File: src/rtl/ttw_mem_arb_if.sv
// Walker-request / memory-port signal bundle for ttw_mem_arb.
// The arbiter side uses the master modport; the walkers and memory model use slave.
interface ttw_mem_arb_if #(
   parameter int N_REQ  = 4,
   parameter int IDX_W  = 2,
   parameter int MCN_W  = 40,
   parameter int DATA_W = 512
);
   logic [N_REQ-1:0]       req_i_valid;
   logic [N_REQ-1:0]       req_o_ready;
   logic [N_REQ*MCN_W-1:0] req_i_bits_mcn;
   logic [N_REQ-1:0]       res_o_valid;
   logic [N_REQ-1:0]       res_i_ready;
   logic [DATA_W-1:0]      res_o_bits_data;
   logic                   mem_req_o_valid;
   logic                   mem_req_o_ready;
   logic [IDX_W-1:0]       mem_req_o_bits_idx;
   logic [MCN_W-1:0]       mem_req_o_bits_mcn;
   logic                   mem_res_i_valid;
   logic                   mem_res_i_ready;
   logic [IDX_W-1:0]       mem_res_i_bits_idx;
   logic [DATA_W-1:0]      mem_res_i_bits_data;
   logic                   busy_o;
   logic                   err_o;

   modport master (
      input  req_i_valid, req_i_bits_mcn, res_i_ready, mem_req_o_ready,
             mem_res_i_valid, mem_res_i_bits_idx, mem_res_i_bits_data,
      output req_o_ready, res_o_valid, res_o_bits_data, mem_req_o_valid,
             mem_req_o_bits_idx, mem_req_o_bits_mcn, mem_res_i_ready, busy_o, err_o
   );

   modport slave (
      output req_i_valid, req_i_bits_mcn, res_i_ready, mem_req_o_ready,
             mem_res_i_valid, mem_res_i_bits_idx, mem_res_i_bits_data,
      input  req_o_ready, res_o_valid, res_o_bits_data, mem_req_o_valid,
             mem_req_o_bits_idx, mem_req_o_bits_mcn, mem_res_i_ready, busy_o, err_o
   );
endinterface

File: src/rtl/ttw_mem_arb.sv
// Round-robin arbiter of table-walker requesters onto one memory request channel,
// with per-requester outstanding tracking and tag-based response routing.
module ttw_mem_arb #(
   parameter int N_REQ   = 4,
   parameter int IDX_W   = 2,
   parameter int MCN_W   = 40,
   parameter int DATA_W  = 512,
   parameter int MAX_OUT = 2
) (
   input  logic          clock,
   input  logic          reset,
   ttw_mem_arb_if.master bus
);
   localparam int CNT_W = $clog2(MAX_OUT + 1);

   logic              slot_valid_r;
   logic [IDX_W-1:0]  slot_idx_r;
   logic [MCN_W-1:0]  slot_mcn_r;
   logic [IDX_W-1:0]  ptr_r;
   logic [CNT_W-1:0]  cnt_r [N_REQ];
   logic              err_r;

   logic [N_REQ-1:0]  elig_s;
   logic              slot_free_s;
   logic              found_s;
   logic [IDX_W-1:0]  cand_s;
   logic              gnt_vld_s;
   logic [IDX_W-1:0]  gnt_idx_s;
   logic [MCN_W-1:0]  gnt_mcn_s;
   logic [N_REQ-1:0]  gnt_oh_s;
   logic              res_legal_s;
   logic              res_rdy_s;
   logic              res_stray_s;
   logic [N_REQ-1:0]  res_oh_s;
   logic              any_out_s;

   // Requester eligibility: valid and below its outstanding limit
   always_comb begin
      for (int i = 0; i < N_REQ; i++) begin
         elig_s[i] = bus.req_i_valid[i] && (int'(cnt_r[i]) < MAX_OUT);
      end
   end

   // Round-robin pick starting at the pointer; grants only into a free slot
   always_comb begin
      slot_free_s = !slot_valid_r || bus.mem_req_o_ready;
      found_s     = 1'b0;
      cand_s      = {IDX_W{1'b0}};
      gnt_idx_s   = {IDX_W{1'b0}};
      for (int off = 0; off < N_REQ; off++) begin
         cand_s = IDX_W'((int'(ptr_r) + off) % N_REQ);
         if (!found_s && elig_s[cand_s]) begin
            found_s   = 1'b1;
            gnt_idx_s = cand_s;
         end else begin
            found_s   = found_s;
         end
      end
      // reset gating keeps req_o_ready low while the block is held in reset
      gnt_vld_s = found_s && slot_free_s && reset;
      gnt_mcn_s = {MCN_W{1'b0}};
      for (int i = 0; i < N_REQ; i++) begin
         gnt_oh_s[i] = gnt_vld_s && (gnt_idx_s == IDX_W'(i));
         if (gnt_idx_s == IDX_W'(i)) begin
            gnt_mcn_s = bus.req_i_bits_mcn[i*MCN_W +: MCN_W];
         end else begin
            gnt_mcn_s = gnt_mcn_s;
         end
      end
   end

   // Response steering by tag; responses with no matching outstanding request are drained
   always_comb begin
      if (int'(bus.mem_res_i_bits_idx) < N_REQ) begin
         res_legal_s = (cnt_r[bus.mem_res_i_bits_idx] != {CNT_W{1'b0}});
      end else begin
         res_legal_s = 1'b0;
      end
      if (res_legal_s) begin
         res_rdy_s = reset && bus.res_i_ready[bus.mem_res_i_bits_idx];
      end else begin
         res_rdy_s = reset;
      end
      res_stray_s = reset && bus.mem_res_i_valid && !res_legal_s;
      for (int i = 0; i < N_REQ; i++) begin
         res_oh_s[i] = reset && res_legal_s && bus.mem_res_i_valid &&
                       (bus.mem_res_i_bits_idx == IDX_W'(i));
      end
   end

   // Any requester with a request still in flight
   always_comb begin
      any_out_s = 1'b0;
      for (int i = 0; i < N_REQ; i++) begin
         any_out_s = any_out_s || (cnt_r[i] != {CNT_W{1'b0}});
      end
   end

   // Request slot, round-robin pointer and sticky stray-response flag
   always_ff @(posedge clock or negedge reset) begin
      if (!reset) begin
         slot_valid_r <= 1'b0;
         slot_idx_r   <= {IDX_W{1'b0}};
         slot_mcn_r   <= {MCN_W{1'b0}};
         ptr_r        <= {IDX_W{1'b0}};
         err_r        <= 1'b0;
      end else begin
         if (gnt_vld_s) begin
            slot_valid_r <= 1'b1;
            slot_idx_r   <= gnt_idx_s;
            slot_mcn_r   <= gnt_mcn_s;
            ptr_r        <= IDX_W'((int'(gnt_idx_s) + 1) % N_REQ);
         end else if (bus.mem_req_o_ready) begin
            slot_valid_r <= 1'b0;
         end else begin
            slot_valid_r <= slot_valid_r;
         end
         if (res_stray_s) begin
            err_r <= 1'b1;
         end else begin
            err_r <= err_r;
         end
      end
   end

   // Outstanding counters: grant increments, response fire decrements, both cancel
   always_ff @(posedge clock or negedge reset) begin
      if (!reset) begin
         for (int i = 0; i < N_REQ; i++) begin
            cnt_r[i] <= {CNT_W{1'b0}};
         end
      end else begin
         for (int i = 0; i < N_REQ; i++) begin
            case ({gnt_oh_s[i], res_oh_s[i] && res_rdy_s})
               2'b10:   cnt_r[i] <= cnt_r[i] + CNT_W'(1);
               2'b01:   cnt_r[i] <= cnt_r[i] - CNT_W'(1);
               default: cnt_r[i] <= cnt_r[i];
            endcase
         end
      end
   end

   assign bus.req_o_ready        = gnt_oh_s;
   assign bus.res_o_valid        = res_oh_s;
   assign bus.res_o_bits_data    = bus.mem_res_i_bits_data;
   assign bus.mem_req_o_valid    = slot_valid_r;
   assign bus.mem_req_o_bits_idx = slot_idx_r;
   assign bus.mem_req_o_bits_mcn = slot_mcn_r;
   assign bus.mem_res_i_ready    = res_rdy_s;
   assign bus.busy_o             = slot_valid_r || any_out_s;
   assign bus.err_o              = err_r;
endmodule
File: src/flat_wrapper.sv
// flat-port wrapper written by rule: the top's interface ports become plain ports
module ttw_mem_arb_flat 
#(
   parameter int N_REQ   = 4,
   parameter int IDX_W   = 2,
   parameter int MCN_W   = 40,
   parameter int DATA_W  = 512,
   parameter int MAX_OUT = 2
)
  (clock, reset, bus_req_i_valid, bus_req_i_bits_mcn, bus_res_i_ready, bus_mem_req_o_ready, bus_mem_res_i_valid, bus_mem_res_i_bits_idx, bus_mem_res_i_bits_data, bus_req_o_ready, bus_res_o_valid, bus_res_o_bits_data, bus_mem_req_o_valid, bus_mem_req_o_bits_idx, bus_mem_req_o_bits_mcn, bus_mem_res_i_ready, bus_busy_o, bus_err_o);
  ttw_mem_arb_if #(.N_REQ(N_REQ), .IDX_W(IDX_W), .MCN_W(MCN_W), .DATA_W(DATA_W)) bus_i ();
  input  logic clock;
  input  logic reset;
  input wire logic [$bits(bus_i.req_i_valid)-1:0] bus_req_i_valid;
  input wire logic [$bits(bus_i.req_i_bits_mcn)-1:0] bus_req_i_bits_mcn;
  input wire logic [$bits(bus_i.res_i_ready)-1:0] bus_res_i_ready;
  input wire logic [$bits(bus_i.mem_req_o_ready)-1:0] bus_mem_req_o_ready;
  input wire logic [$bits(bus_i.mem_res_i_valid)-1:0] bus_mem_res_i_valid;
  input wire logic [$bits(bus_i.mem_res_i_bits_idx)-1:0] bus_mem_res_i_bits_idx;
  input wire logic [$bits(bus_i.mem_res_i_bits_data)-1:0] bus_mem_res_i_bits_data;
  output wire logic [$bits(bus_i.req_o_ready)-1:0] bus_req_o_ready;
  output wire logic [$bits(bus_i.res_o_valid)-1:0] bus_res_o_valid;
  output wire logic [$bits(bus_i.res_o_bits_data)-1:0] bus_res_o_bits_data;
  output wire logic [$bits(bus_i.mem_req_o_valid)-1:0] bus_mem_req_o_valid;
  output wire logic [$bits(bus_i.mem_req_o_bits_idx)-1:0] bus_mem_req_o_bits_idx;
  output wire logic [$bits(bus_i.mem_req_o_bits_mcn)-1:0] bus_mem_req_o_bits_mcn;
  output wire logic [$bits(bus_i.mem_res_i_ready)-1:0] bus_mem_res_i_ready;
  output wire logic [$bits(bus_i.busy_o)-1:0] bus_busy_o;
  output wire logic [$bits(bus_i.err_o)-1:0] bus_err_o;
  assign bus_i.req_i_valid = bus_req_i_valid;
  assign bus_i.req_i_bits_mcn = bus_req_i_bits_mcn;
  assign bus_i.res_i_ready = bus_res_i_ready;
  assign bus_i.mem_req_o_ready = bus_mem_req_o_ready;
  assign bus_i.mem_res_i_valid = bus_mem_res_i_valid;
  assign bus_i.mem_res_i_bits_idx = bus_mem_res_i_bits_idx;
  assign bus_i.mem_res_i_bits_data = bus_mem_res_i_bits_data;
  assign bus_req_o_ready = bus_i.req_o_ready;
  assign bus_res_o_valid = bus_i.res_o_valid;
  assign bus_res_o_bits_data = bus_i.res_o_bits_data;
  assign bus_mem_req_o_valid = bus_i.mem_req_o_valid;
  assign bus_mem_req_o_bits_idx = bus_i.mem_req_o_bits_idx;
  assign bus_mem_req_o_bits_mcn = bus_i.mem_req_o_bits_mcn;
  assign bus_mem_res_i_ready = bus_i.mem_res_i_ready;
  assign bus_busy_o = bus_i.busy_o;
  assign bus_err_o = bus_i.err_o;
  ttw_mem_arb #(.N_REQ(N_REQ), .IDX_W(IDX_W), .MCN_W(MCN_W), .DATA_W(DATA_W), .MAX_OUT(MAX_OUT)) u_core (.clock(clock), .reset(reset), .bus(bus_i));
endmodule
File: config.mk
export PLATFORM = asap7
export DESIGN_NAME = ttw_mem_arb_flat
export DESIGN_NICKNAME = d
export VERILOG_FILES = /design/src/rtl/ttw_mem_arb_if.sv /design/src/rtl/ttw_mem_arb.sv /design/src/flat_wrapper.sv
export SDC_FILE = /design/constraint.sdc
export NUM_CORES = 1
export LEC_CHECK = 0
export BUFFER_PORTS_ARGS = -buffer_cell BUFx2_ASAP7_75t_R
export CAP_MARGIN = 30
export CORE_AREA = 2 2 40.7 40.9
export CORNER = BC
export CTS_BUF_LIST = BUFx16f_ASAP7_75t_R
export CTS_CLUSTER_SIZE = 40
export DETAILED_ROUTE_END_ITERATION = 7
export DIE_AREA = 0 0 42.7 42.9
export SYNTH_ARGS = -nofsm -noshare
export SYNTH_HDL_FRONTEND = slang
export SYNTH_SLANG_ARGS = --single-unit
File: constraint.sdc
# times in ps, capacitances in fF
create_clock -name clock -period 270 [get_ports clock]
set_clock_uncertainty 15 [all_clocks]
set_input_delay 13.5 -clock clock [delete_from_list [all_inputs] [get_ports clock]]
set_output_delay 13.5 -clock clock [all_outputs]
set_load 5 [all_outputs]
; ---- After elaboration in Yosys (flattened, before gate mapping)
; Index checks and enable logic that the tools add are counted.
[word_totals]
word_cells = 126
register_bits = 54
[op_classes]
mux = 32
magnitude_cmp = 10
n_addsub = 12
eq_ne = 14
reduce_logical = 48
bitwise_logic = 1
[ops]
columns = operator, n
row1 = 2-to-1 mux 40 bit, 4
row2 = logical AND 1 bit, 26
row3 = nonzero test 2 bit, 10
row4 = "equality test 2 bit, second input constant", 8
row5 = case mux 2 bit (2 select lines), 4
row6 = "less-than comparator 2 x 3 -> 1 bit, second input constant", 5
row7 = "adder 2 x 1 -> 2 bit, second input constant", 6
row8 = "equality test 2 x 1 -> 1 bit, second input constant", 6
row9 = 2-to-1 mux 1 bit, 12
row10 = 2-to-1 mux 2 bit, 6
row11 = binary-select mux 1 bit (select 2 bit), 5
row12 = "less-than comparator 2 bit, second input constant", 4
row13 = "subtractor 2 x 1 -> 2 bit, second input constant", 4
row14 = logical NOT 1 bit, 5
row15 = logical OR 1 bit, 5
row16 = "adder 2 bit, second input constant", 2
row17 = binary-select mux 2 bit (select 2 bit), 1
row18 = logical NOT 2 bit, 2
row19 = ">= comparator 3 bit, second input constant", 1
row20 = NOT 2 -> 3 bit, 1

; ---- Logic depth before layout (Yosys ltp)
; Gate-level depths: netlist of the first run.
[depth]
depth_word = 19
depth_mapped = 9

; ---- Least setup slack after synthesis of the first run
; OpenSTA, ideal clock, no wires.
[synth_path]
path_kind = register -> register
startpoint = register u_core.ptr_r[0]
endpoint = register u_core.slot_mcn_r[10] (netlist: u_core.bus.mem_req_o_bits_mcn[10])
path_slack_ps = 15.1
arrival_time_ps = 225.2
path_stages_with_launch = 8
synth_period_minus_slack_ps = 254.9
setup_time_ps = 14.7
required_time_ps = 240.3
path_buffers = 1
path_cell_list = DFFASRHQNx1 AND4x1 AOI221x1 NAND3x2 BUFx3 AO21x1 AO21x1 OA22x2
[synth_between]
elab_chain_cells = 17
word_cells_on_any_way = 35
cone_classes = 3 x add/sub / 3 x eq/ne / 20 x mux / 9 x reduce/logical
[synth_rtl]
columns = element, line_no
row1 = start: declaration, ttw_mem_arb.sv:19  ; logic [IDX_W-1:0] ptr_r;
row2 = start signal: assignment, ttw_mem_arb.sv:105  ; ptr_r <= {IDX_W{1'b0}};
row3 = start signal: assignment, ttw_mem_arb.sv:112  ; ptr_r <= IDX_W'((int'(gnt_idx_s) + 1) % N_REQ);
row4 = branches (longest 17 deep; another with adder 2 x 1 -> 2 bit), n/a
row5 = end signal: assignment, ttw_mem_arb.sv:104  ; slot_mcn_r <= {MCN_W{1'b0}};
row6 = end signal: assignment, ttw_mem_arb.sv:111  ; slot_mcn_r <= gnt_mcn_s;
row7 = end: declaration, ttw_mem_arb.sv:18  ; logic [MCN_W-1:0] slot_mcn_r;
; Several ways; the timed one is not identified. The select of a mux whose other input is x is not followed.
; A chain may end at the register's enable or synchronous reset.

; ---- Worst setup path in the final report of the first run
[layout_path]
startpoint = register u_core.ptr_r[1]
endpoint = register u_core.slot_mcn_r[27] (netlist: u_core.bus.mem_req_o_bits_mcn[27])
; Same word-level chain as after synthesis.

==> impl_metrics.tcl, run 1 <==
set metrics [dict create \
    crit_arrival_ps 288 \
    intPower_uw 1800 \
    cts-buffers-inserted 5 \
    avgSynthCellArea_um2 0.0983 \
    drt_iter0_drc 168 \
    rows 143 \
    die_w_um 42.7 \
    setup_viol 27 \
    fillers 5390 \
    end_kind "flop" \
    drc 0 \
    ys_ff_latch 54 \
    yosysSeqAreaShare 0.200 \
    drtAntennaViolNets 0 \
    h-tree-depth 2 \
    clk_pin_slew_ps 20 \
    hold_violations 5 \
    layout-drive-gt1-share 0.541 \
    max-slew-margin-rel 0.776 \
    core_um2 1490 \
    synthCells 1039 \
    die_y_um 42.9 \
    rsz0062_at_grt "true" \
    clk_latency_ps 40 \
    cts_buffer_depth 2 \
    slew_violations 0 \
    power_uw 3170 \
    dp_hpwl_um 14300 \
    fin_ws_ps -7.39 \
    portBuffers 227 \
    routed-wl-m4_um 5790 \
    yosysMostFrequentCell "BUFx2" \
    ys.flop_type "DFFASRHQNx1" \
    cts_tree "done" \
    critical_path.max_stage_delay_ps 55 \
    slowest_stage "DFFASRHQNx1" \
    grt_pass1_wl_um 16800 \
    seqPwrFrac 0.184 \
    pin_count 1252 \
    vias_per_cell 6.90 \
    yosysWarnings 1 \
    status "finished with violations" \
    wl_um 15400 \
    ir_drop_mv 5.74 \
    switchingPower_uw 1370 \
    dr.pass1.iters 4 \
    synth_area_um2 102 \
    final_area_um2 115 \
    worst_hold_slack_ps -1.12 \
    wl_m3_um 1980 \
    power_density_nw_per_um2 27500 \
    dpl-instance-area_um2 94.9 \
    vias 9258 \
    max_cap_violations 0 \
    p_clk_frac 0.101 \
    yosys-top-cells-area "BUFx2 39%, DFFASRHQNx1 20%, AO21x1 6.2%" \
    async_reset_ff_frac 1.00 \
    synth_top_cell_area_share 0.394 \
    violations "hold timing, setup timing" \
    fmax_ghz 3.61 \
    wirelength_m2_um 1580 \
    gr-total-overflow 0 \
    start_kind "flop" \
    comb_power_share 0.715 \
    grt_max_degree 30 \
    synthToLayoutAreaGrowth_pct 12.6 \
    fin_nets 1669 \
    tns_ps -80.5 \
    leakage_uw 0.0626 \
    wl_per_cell_um 11.5 \
    die_area_um2 1830 \
    cts_root_buf "BUFx16f" \
    start_util 0.0685 \
    synth.distinct_cells 37 \
    path_cells "AND4x1 > BUFx3 > AOI221x1 > BUFx3 > NAND3x2 > BUFx6f > BUFx12f > BUFx6f > AND2x4 > AO21x1 > OA22x2" \
    period_share 1.03 \
    grt_pass1_vias 7782 \
    synth_top_cell_by_area "BUFx2" \
    swShare 0.432 \
    worstPathMaxFanout 7 \
    routabilityCongestion 0.619 \
    worstMarginPinSlew_ps 71.6 \
    period_needed_ps 277 \
    clock_sinks 54 \
    antenna_cells 0 \
    track_usage 0.0953 \
    hold_path.class "in2async" \
    crit_type "reg2reg" \
    netlist_top_cells_count "552 x BUFx2, 102 x INVx1, 72 x AO21x1" \
    cp_data_required_time_ps 280 \
]
[what timing repair did]
action / CTS / global route
setup endpoints to repair: 11 / 49
hold buffers: 136 / 0
setup buffers: 20 / 14
endpoints found under the hold margin: 65 / 0
cloned: 5 / 6
pin swaps: 24 / 62
resized for setup: 24 / 62
[sequential cells by signal (all words and copies together) (netlist names)]
register                       cells
u_core.bus.mem_req_o_bits_mcn     40
u_core.cnt_r                       8
u_core.bus.mem_req_o_bits_idx      2
u_core.ptr_r                       2
u_core.bus.err_o                   1
u_core.bus.mem_req_o_valid         1
[path summary, 6_finish.rpt]
kind	startpoint	endpoint	slack [ps]	depth (start not counted)
min in group clock	bus_req_i_bits_mcn[114]	u_core.bus.mem_req_o_bits_mcn[34]	2	4
max in group asynchronous	reset	u_core.bus.mem_req_o_bits_mcn[6]	177	4
worst max register to register	u_core.ptr_r[1]	u_core.bus.mem_req_o_bits_mcn[27]	-7	11
worst max-delay path	u_core.ptr_r[1]	u_core.bus.mem_req_o_bits_mcn[27]	-7	11
worst min register to register	u_core.cnt_r[4]	u_core.cnt_r[5]	31	1
worst min-delay path	reset	u_core.bus.err_o	-1	3
[area by class of cell]
class	count	area (um2)	share of cell area
Clock buffer	5	1.60	0.0139
Clock inverter	3	0.248	0.00215
Inverter	102	4.48	0.0389
Multi-Input combinational cell	323	36.6	0.318
Sequential cell	54	20.5	0.178
Tap cell	358	10.4	0.0907
Tie cell	54	2.36	0.0205
Timing Repair Buffer	443	38.8	0.338
[metal layers]
metal,share of wire,GRT usage,vias to the layer above
M1,-,-,2728
M2,0.10,0.0545,4245
M3,0.13,0.0498,1177
M4,0.38,0.200,938
M5,0.37,0.213,132
M6,0.014,0.0129,38
M7,0.0056,0.00411,-
[per-stage QoR]
step	cells	setup slack [ps]	util
after floorplan	1092	15.1	-
after global placement	1154	3.64	0.0637
after detailed placement	1154	2.77	0.0637
final	1342	-7.39	0.0772
after global routing	1342	-20.2	0.0772
after CTS	1323	-6.76	0.0740
[critical path, delay by kind of cell, from the launching register on]
kind / cells / cell delay, ps
buffers and inverters: 5 / 81
flip-flops: 1 / 55
AND/OR/NAND/NOR: 3 / 60
AO/OA/AOI/OAI: 3 / 42
[kinds of logic after synthesis]
| family | synth area share |
|---|---|
| other | 0.000428 |
| and+or+nand+nor | 0.132 |
| DFF | 0.200 |
| AOI/OAI and AO/OA | 0.208 |
| buffers and inverters | 0.447 |
| xor gates and xnor gates | 0.0130 |
[cells in the final DEF (no fill, tap or decap), types with 4 or more instances in the layout]
cell,instances
BUFx2,359
INVx1,101
AO21x1,72
DFFASRHQNx1,54
TIEHIx1,54
OR4x1,51
BUFx6f,33
BUFx3,30
AOI211x1,27
OA211x2,27
OAI21x1,25
AND3x1,23
AND4x1,20
AND2x2,15
OA22x2,15
BUFx12f,15
NAND2x1,6
BUFx16f,6
AND3x4,4
OA21x2,4
OR5x1,4
AOI22x1,4
[power groups by stage]
stage / combinational, uW / sequential [uW] / clock (uW)
finish: 2260 / 582 / 321
global route: 2360 / 589 / 337
CTS: 2020 / 583 / 324
detailed placement: 1800 / 590 / 0
global placement: 1800 / 589 / 0
floorplan: 1720 / 591 / 0
Note: power is estimated with default switching activity, not from simulation.
==> inputs of run 2 (changes only) <==
--- a/config.mk
+++ b/config.mk
@@ -13,6 +13,7 @@
 export CTS_CLUSTER_SIZE = 40
 export DETAILED_ROUTE_END_ITERATION = 7
 export DIE_AREA = 0 0 42.7 42.9
+export SKIP_LAST_GASP = 1
 export SYNTH_ARGS = -nofsm -noshare
 export SYNTH_HDL_FRONTEND = slang
 export SYNTH_SLANG_ARGS = --single-unit
==> run 2 against run 1 <==
Compared with the run above: register-to-register slack improved by 2 ps; sequential share of layout area barely moved; the run still ends with hold timing, setup timing unresolved; combinational power hardly changed; die area unchanged; non-clock buffer count is the same; via count decreased by 0.59%; clock-buffer cell count is the same; hold slack improved by 0.50 ps; sequential power about the same; fmax increased by 0.66%.
==> impl_metrics.tcl, run 2 (same netlist as run 1, synthesis figures left out) <==
set metrics [dict create \
    die_area_um2 1830 \
    portBuffers 227 \
    period_needed_ps 276 \
    seqPwrFrac 0.184 \
    place_inst 1154 \
    fmax_ghz 3.63 \
    clock_sinks 54 \
    fin_ws_ps -5.58 \
    drt_iter0_drc 178 \
    drtAntennaViolNets 0 \
    slew_violations 0 \
    start_kind "flop" \
    r2r_setup_slack_ps -6 \
    routabilityCongestion 0.619 \
    swShare 0.432 \
    grt_pass1_vias 7782 \
    clk_latency_ps 40 \
    final_cells 1342 \
    cp_data_required_time_ps 281 \
    antenna_cells 0 \
    leakage_uw 0.0625 \
    comb_power_share 0.715 \
    p_clk_frac 0.101 \
    cts-buffers-inserted 5 \
    power_density_nw_per_um2 27500 \
    clk_pin_slew_ps 18 \
    hold_violations 5 \
    wl_um 15400 \
    max_cap_violations 0 \
    hold_path.class "in2async" \
    r2r_end "u_core.bus.mem_req_o_bits_mcn[2]" \
    rows 143 \
    cts_buffer_depth 2 \
    grt_pass1_wl_um 16800 \
    cts_root_buf "BUFx16f" \
    dp_hpwl_um 14300 \
    grt_max_degree 30 \
    worstPathMaxFanout 7 \
    ff2ff_path_depth 11 \
    die_w_um 42.7 \
    largest_reg_flops 40 \
    violations "hold timing, setup timing" \
    crit_buf_inv 5 \
    end_kind "flop" \
    core_um2 1490 \
    dr.pass1.iters 4 \
    intPower_uw 1800 \
    r2r_start "u_core.ptr_r[1]" \
    critical_path.max_stage_delay_ps 55 \
    gr-total-overflow 0 \
    fin_nets 1669 \
    layout_commonest_cell "BUFx2" \
    crit_arrival_ps 287 \
    synthToLayoutAreaGrowth_pct 12.6 \
    wl_per_cell_um 11.5 \
    drc 0 \
    setup_viol 21 \
    switchingPower_uw 1370 \
    track_usage 0.0953 \
    worst_hold_slack_ps -0.624 \
    vias_per_cell 6.86 \
    crit_type "reg2reg" \
    cp_top_family "buffers and inverters" \
    die_y_um 42.9 \
    utilization 0.0771 \
    vias 9203 \
    period_share 1.02 \
    path_cells "AND4x1 > BUFx3 > AOI221x1 > BUFx3 > NAND3x2 > BUFx6f > BUFx12f > BUFx6f > AND2x4 > AO21x1 > OA22x2" \
    rsz0062_at_grt "true" \
    cts_tree "done" \
    worstMarginPinSlew_ps 71.3 \
    status "finished with violations" \
    max-slew-margin-rel 0.777 \
    layout-drive-gt1-share 0.541 \
    pin_count 1252 \
    ir_drop_mv 5.69 \
    slowest_stage "DFFASRHQNx1" \
    final_cell_mix "359 x BUFx2, 101 x INVx1, 72 x AO21x1" \
    start_util 0.0685 \
    h-tree-depth 2 \
    power_uw 3160 \
]
## run 2: cell type report
class	instances	area [um2]
tie	54	2.36
tap	358	10.4
inverter	102	4.48
clock buffer	5	1.60
fill	5390	1380
multi-input combinational	323	36.6
clock inverter	3	0.248
timing repair buffer	443	38.8
sequential	54	20.5
## run 2: worst max-delay path by stage
stage               cells past startpoint  slack (ps)       startpoint                                end
floorplan                               7          15  u_core.ptr_r[0]  u_core.bus.mem_req_o_bits_mcn[10]
global placement                        7           4  u_core.ptr_r[1]  u_core.bus.mem_req_o_bits_mcn[13]
detailed placement                      7           3  u_core.ptr_r[1]  u_core.bus.mem_req_o_bits_mcn[13]
CTS                                     7          -7  u_core.ptr_r[1]                 bus_req_o_ready[3]
global route                            7         -20  u_core.ptr_r[1]                 bus_req_o_ready[1]
finish                                 11          -6  u_core.ptr_r[1]   u_core.bus.mem_req_o_bits_mcn[2]
## run 2: power by group through the flow
stage | clock network [uW] | registers (uW) | logic [uW]
floorplan | 0 | 591 | 1720
global placement | 0 | 589 | 1800
detailed placement | 0 | 590 | 1800
CTS | 324 | 583 | 2020
global route | 337 | 589 | 2360
finish | 320 | 582 | 2260
## run 2: per-stage QoR
step	hold WS [ps]	cell area, um2	setup WS [ps]	setup TNS, ps
2_1_floorplan	-18.4	104	15.1	0
3_3_place_gp	12.1	94.9	3.64	0
3_5_place_dp	12.1	94.9	2.77	0
4_1_cts	0.0497	110	-6.76	-57.9
5_1_grt	2.38	115	-20.2	-579
6_report	-0.624	115	-5.58	-51.8
## run 2: metal layers
| metal | track usage | routed length, um | up-vias |
|---|---|---|---|
| M1 | - | - | 2728 |
| M2 | 0.0545 | 1590 | 4256 |
| M3 | 0.0498 | 1980 | 1123 |
| M4 | 0.200 | 5770 | 926 |
| M5 | 0.213 | 5720 | 130 |
| M6 | 0.0129 | 221 | 40 |
| M7 | 0.00411 | 85 | - |
## run 2: what timing repair did
item,CTS,global route
setup endpoints to repair,11,49
cloned,5,6
hold buffers,136,0
resized for setup,24,61
setup buffers,20,14
hold endpoints to repair,65,0
pin swaps,24,54
## run 2: worst min-delay path, cell delays in order
cell and delay (ps):
BUFx2 10, BUFx2 22, BUFx3 24
==> inputs of run 3 (changes only) <==
--- a/config.mk
+++ b/config.mk
@@ -5,14 +5,18 @@
 export SDC_FILE = /design/constraint.sdc
 export NUM_CORES = 1
 export LEC_CHECK = 0
+export ABC_AREA = 1
 export BUFFER_PORTS_ARGS = -buffer_cell BUFx2_ASAP7_75t_R
 export CAP_MARGIN = 30
-export CORE_AREA = 2 2 40.7 40.9
+export CELL_PAD_IN_SITES_DETAIL_PLACEMENT = 1
+export CELL_PAD_IN_SITES_GLOBAL_PLACEMENT = 1
+export CORE_AREA = 2 2 40.6 40.8
 export CORNER = BC
-export CTS_BUF_LIST = BUFx16f_ASAP7_75t_R
+export CTS_BUF_LIST = BUFx8_ASAP7_75t_R
 export CTS_CLUSTER_SIZE = 40
 export DETAILED_ROUTE_END_ITERATION = 7
-export DIE_AREA = 0 0 42.7 42.9
+export DIE_AREA = 0 0 42.6 42.8
+export PLACE_DENSITY_LB_ADDON = 0.1
 export SKIP_LAST_GASP = 1
 export SYNTH_ARGS = -nofsm -noshare
 export SYNTH_HDL_FRONTEND = slang
==> run 3 against run 2 <==
Compared with the run above: the flow still finishes with violations (hold timing, setup timing); design area increased by 32%; largest cell class unchanged; fmax shrank 15%; critical path depth increased by 7; core utilization is 2.5 points higher; hold slack lost 0.73 ps; sequential share of layout area decreased by 4.3 points; setup slack got worse by 48 ps.
==> impl_metrics.tcl, run 3 <==
set metrics [dict create \
    place_inst 1336 \
    worstMarginPinSlew_ps 116 \
    cp_data_required_time_ps 289 \
    worst_hold_slack_ps -1.35 \
    min-delay-start "bus_req_i_bits_mcn[147]" \
    violations "hold timing, setup timing" \
    core_um2 1490 \
    r2r_end "u_core.bus.mem_req_o_bits_mcn[29]" \
    start_kind "flop" \
    grt_pass1_wl_um 7870 \
    gr-total-overflow 0 \
    yosysSeqAreaShare 0.189 \
    synthCells 1124 \
    die_y_um 42.8 \
    clock_sinks 54 \
    yosys-top-cells-area "BUFx2 36%, DFFASRHQNx1 19%, AOI21x1 7.7%" \
    ys_ff_latch 54 \
    whs_path_depth 5 \
    die_w_um 42.6 \
    clk_pin_slew_ps 21 \
    clk_latency_ps 45 \
    fmax_ghz 3.09 \
    yosysWarnings 1 \
    pin_count 1252 \
    avgSynthCellArea_um2 0.0965 \
    fin_ws_ps -53.6 \
    cts_tree "done" \
    utilization 0.102 \
    top_usage_layer "M2" \
    post-place-ws_ps -38.4 \
    rsz0062_at_grt "true" \
    r2r_start "u_core.ptr_r[0]" \
    crit_start "u_core.ptr_r[0]" \
    crit_arrival_ps 342 \
    ys.flop_type "DFFASRHQNx1" \
    wl_per_cell_um 3.40 \
    drt_iter0_drc 79 \
    final_cells 1816 \
    final_cell_mix "635 x BUFx2, 132 x INVx1, 110 x BUFx3" \
    h-tree-depth 2 \
    synth_top_cell_by_area "BUFx2" \
    synth.distinct_cells 29 \
    antenna_cells 0 \
    end_kind "flop" \
    hold_violations 2 \
    track_usage 0.0389 \
    max_cap_violations 0 \
    synthAdderAreaFrac 0 \
    r2r_setup_slack_ps -54 \
    synth_simple_gate_area_share 0.198 \
    synth_xor_area_frac 0.0223 \
    grt_max_degree 28 \
    cts_buffer_depth 2 \
    layout_commonest_cell "BUFx2" \
    routabilityCongestion 0.509 \
    vias_per_cell 5.44 \
    grt_pass1_vias 9419 \
    synth_compound_area_frac 0.168 \
    synth_top_cell_area_share 0.356 \
    drc 0 \
    cts_root_buf "BUFx8" \
    rows 143 \
    synthToLayoutAreaGrowth_pct 40.2 \
    setup_viol 54 \
    hold_end "u_core.bus.mem_req_o_bits_mcn[27]" \
    drtAntennaViolNets 0 \
    grt_use_m2 0.0744 \
    die_area_um2 1820 \
    ff2ff_path_depth 18 \
    worstPathMaxFanout 6 \
    hold_path.class "in2reg" \
    start_util 0.0730 \
    max-slew-margin-rel 0.638 \
    fin_nets 2143 \
    yosysMostFrequentCell "BUFx2" \
    use_m4 0.0254 \
    netlist_top_cells_count "530 x BUFx2, 134 x INVx1, 84 x NAND2x1" \
    dr.pass1.iters 4 \
    layout-drive-gt1-share 0.650 \
    status "finished with violations" \
    wl_um 6170 \
    synth_area_um2 108 \
    dp_hpwl_um 5140 \
    portBuffers 227 \
    cts-buffers-inserted 5 \
    vias 9885 \
    crit_type "reg2reg" \
    period_share 1.20 \
    synth_comb_area_leader "buffers and inverters" \
    largest_reg_flops 40 \
    tns_ps -2255 \
    period_needed_ps 324 \
    slew_violations 0 \
    async_reset_ff_frac 1.00 \
    m3_usage 0.0596 \
]
[run 3: cell types whose count changed after synthesis, moves of 32 or more]
cell and delta:
NAND2x1 +77, AOI21x1 +71, AO21x1 -69, OR4x1 -52, NOR2x1 +39, INVx1 +32
[run 3: stage by stage]
stage / instance area [um2] / hold WS, ps
2_1_floorplan: 111 / -18.4
3_3_place_gp: 110 / 8.30
3_5_place_dp: 110 / 8.33
4_1_cts: 140 / -30.4
5_1_grt: 152 / 0.0702
6_report: 152 / -1.35
[run 3: cells by family (layout without fill, tap and decap cells)]
logic type      after synthesis  after routing
buf+inv                     678            959
compound gates              149            149
simple gates                227            227
flops                        54             54
other cells                   1             54
xor+xnor                     15             15
[run 3: cell type report]
class                   instances  area, um2
fillers                      6415       1330
repair buffers                815       66.7
multi-input cells             391       44.7
flip-flops and latches         54       20.5
well taps                     358       10.4
inverters                     136       6.07
tie cells                      54       2.36
clock buffers                   7       1.22
clock inverters                 1      0.102
[run 3: worst max-delay path, cell delays in order, from the launching register on]
cell         delay, ps
DFFASRHQNx1         53
BUFx6f              21
AOI21x1             12
BUFx3               16
OAI21x1             11
NAND2x2             15
BUFx3               16
OAI21x1              7
OAI21x1             15
BUFx3               18
INVx4                6
BUFx3               13
BUFx6f              12
NOR2x2              10
BUFx6f              16
BUFx12f             15
NAND2x2              7
AND3x1              14
AOI21x1              8
[run 3: routing by layer]
metal	wire [um]	up-vias
M1	-	3532
M2	2230	4692
M3	2190	476
M4	757	853
M5	722	318
M6	277	14
M7	1	-
[run 3: what timing repair did]
action	CTS	global route
hold endpoints to repair	69	40
setup endpoints to repair	60	62
setup buffers	44	18
pin swaps	47	55
hold buffers	280	136
resized for setup	79	35
cloned	4	0
[run 3: worst max-delay path by stage]
stage                                              endpoint  cells past startpoint  slack (ps)
after global routing      u_core.bus.mem_req_o_bits_mcn[29]                     18         -71
after floorplan           u_core.bus.mem_req_o_bits_mcn[26]                     13         -33
after CTS                                bus_req_o_ready[1]                     14         -62
final                     u_core.bus.mem_req_o_bits_mcn[29]                     18         -54
after detailed placement                    u_core.cnt_r[6]                     12         -38
after global placement                      u_core.cnt_r[6]                     12         -40
Power of run 3 is not shown: default switching activity piles up to over one toggle a cycle in this logic, so the estimate is an artifact.
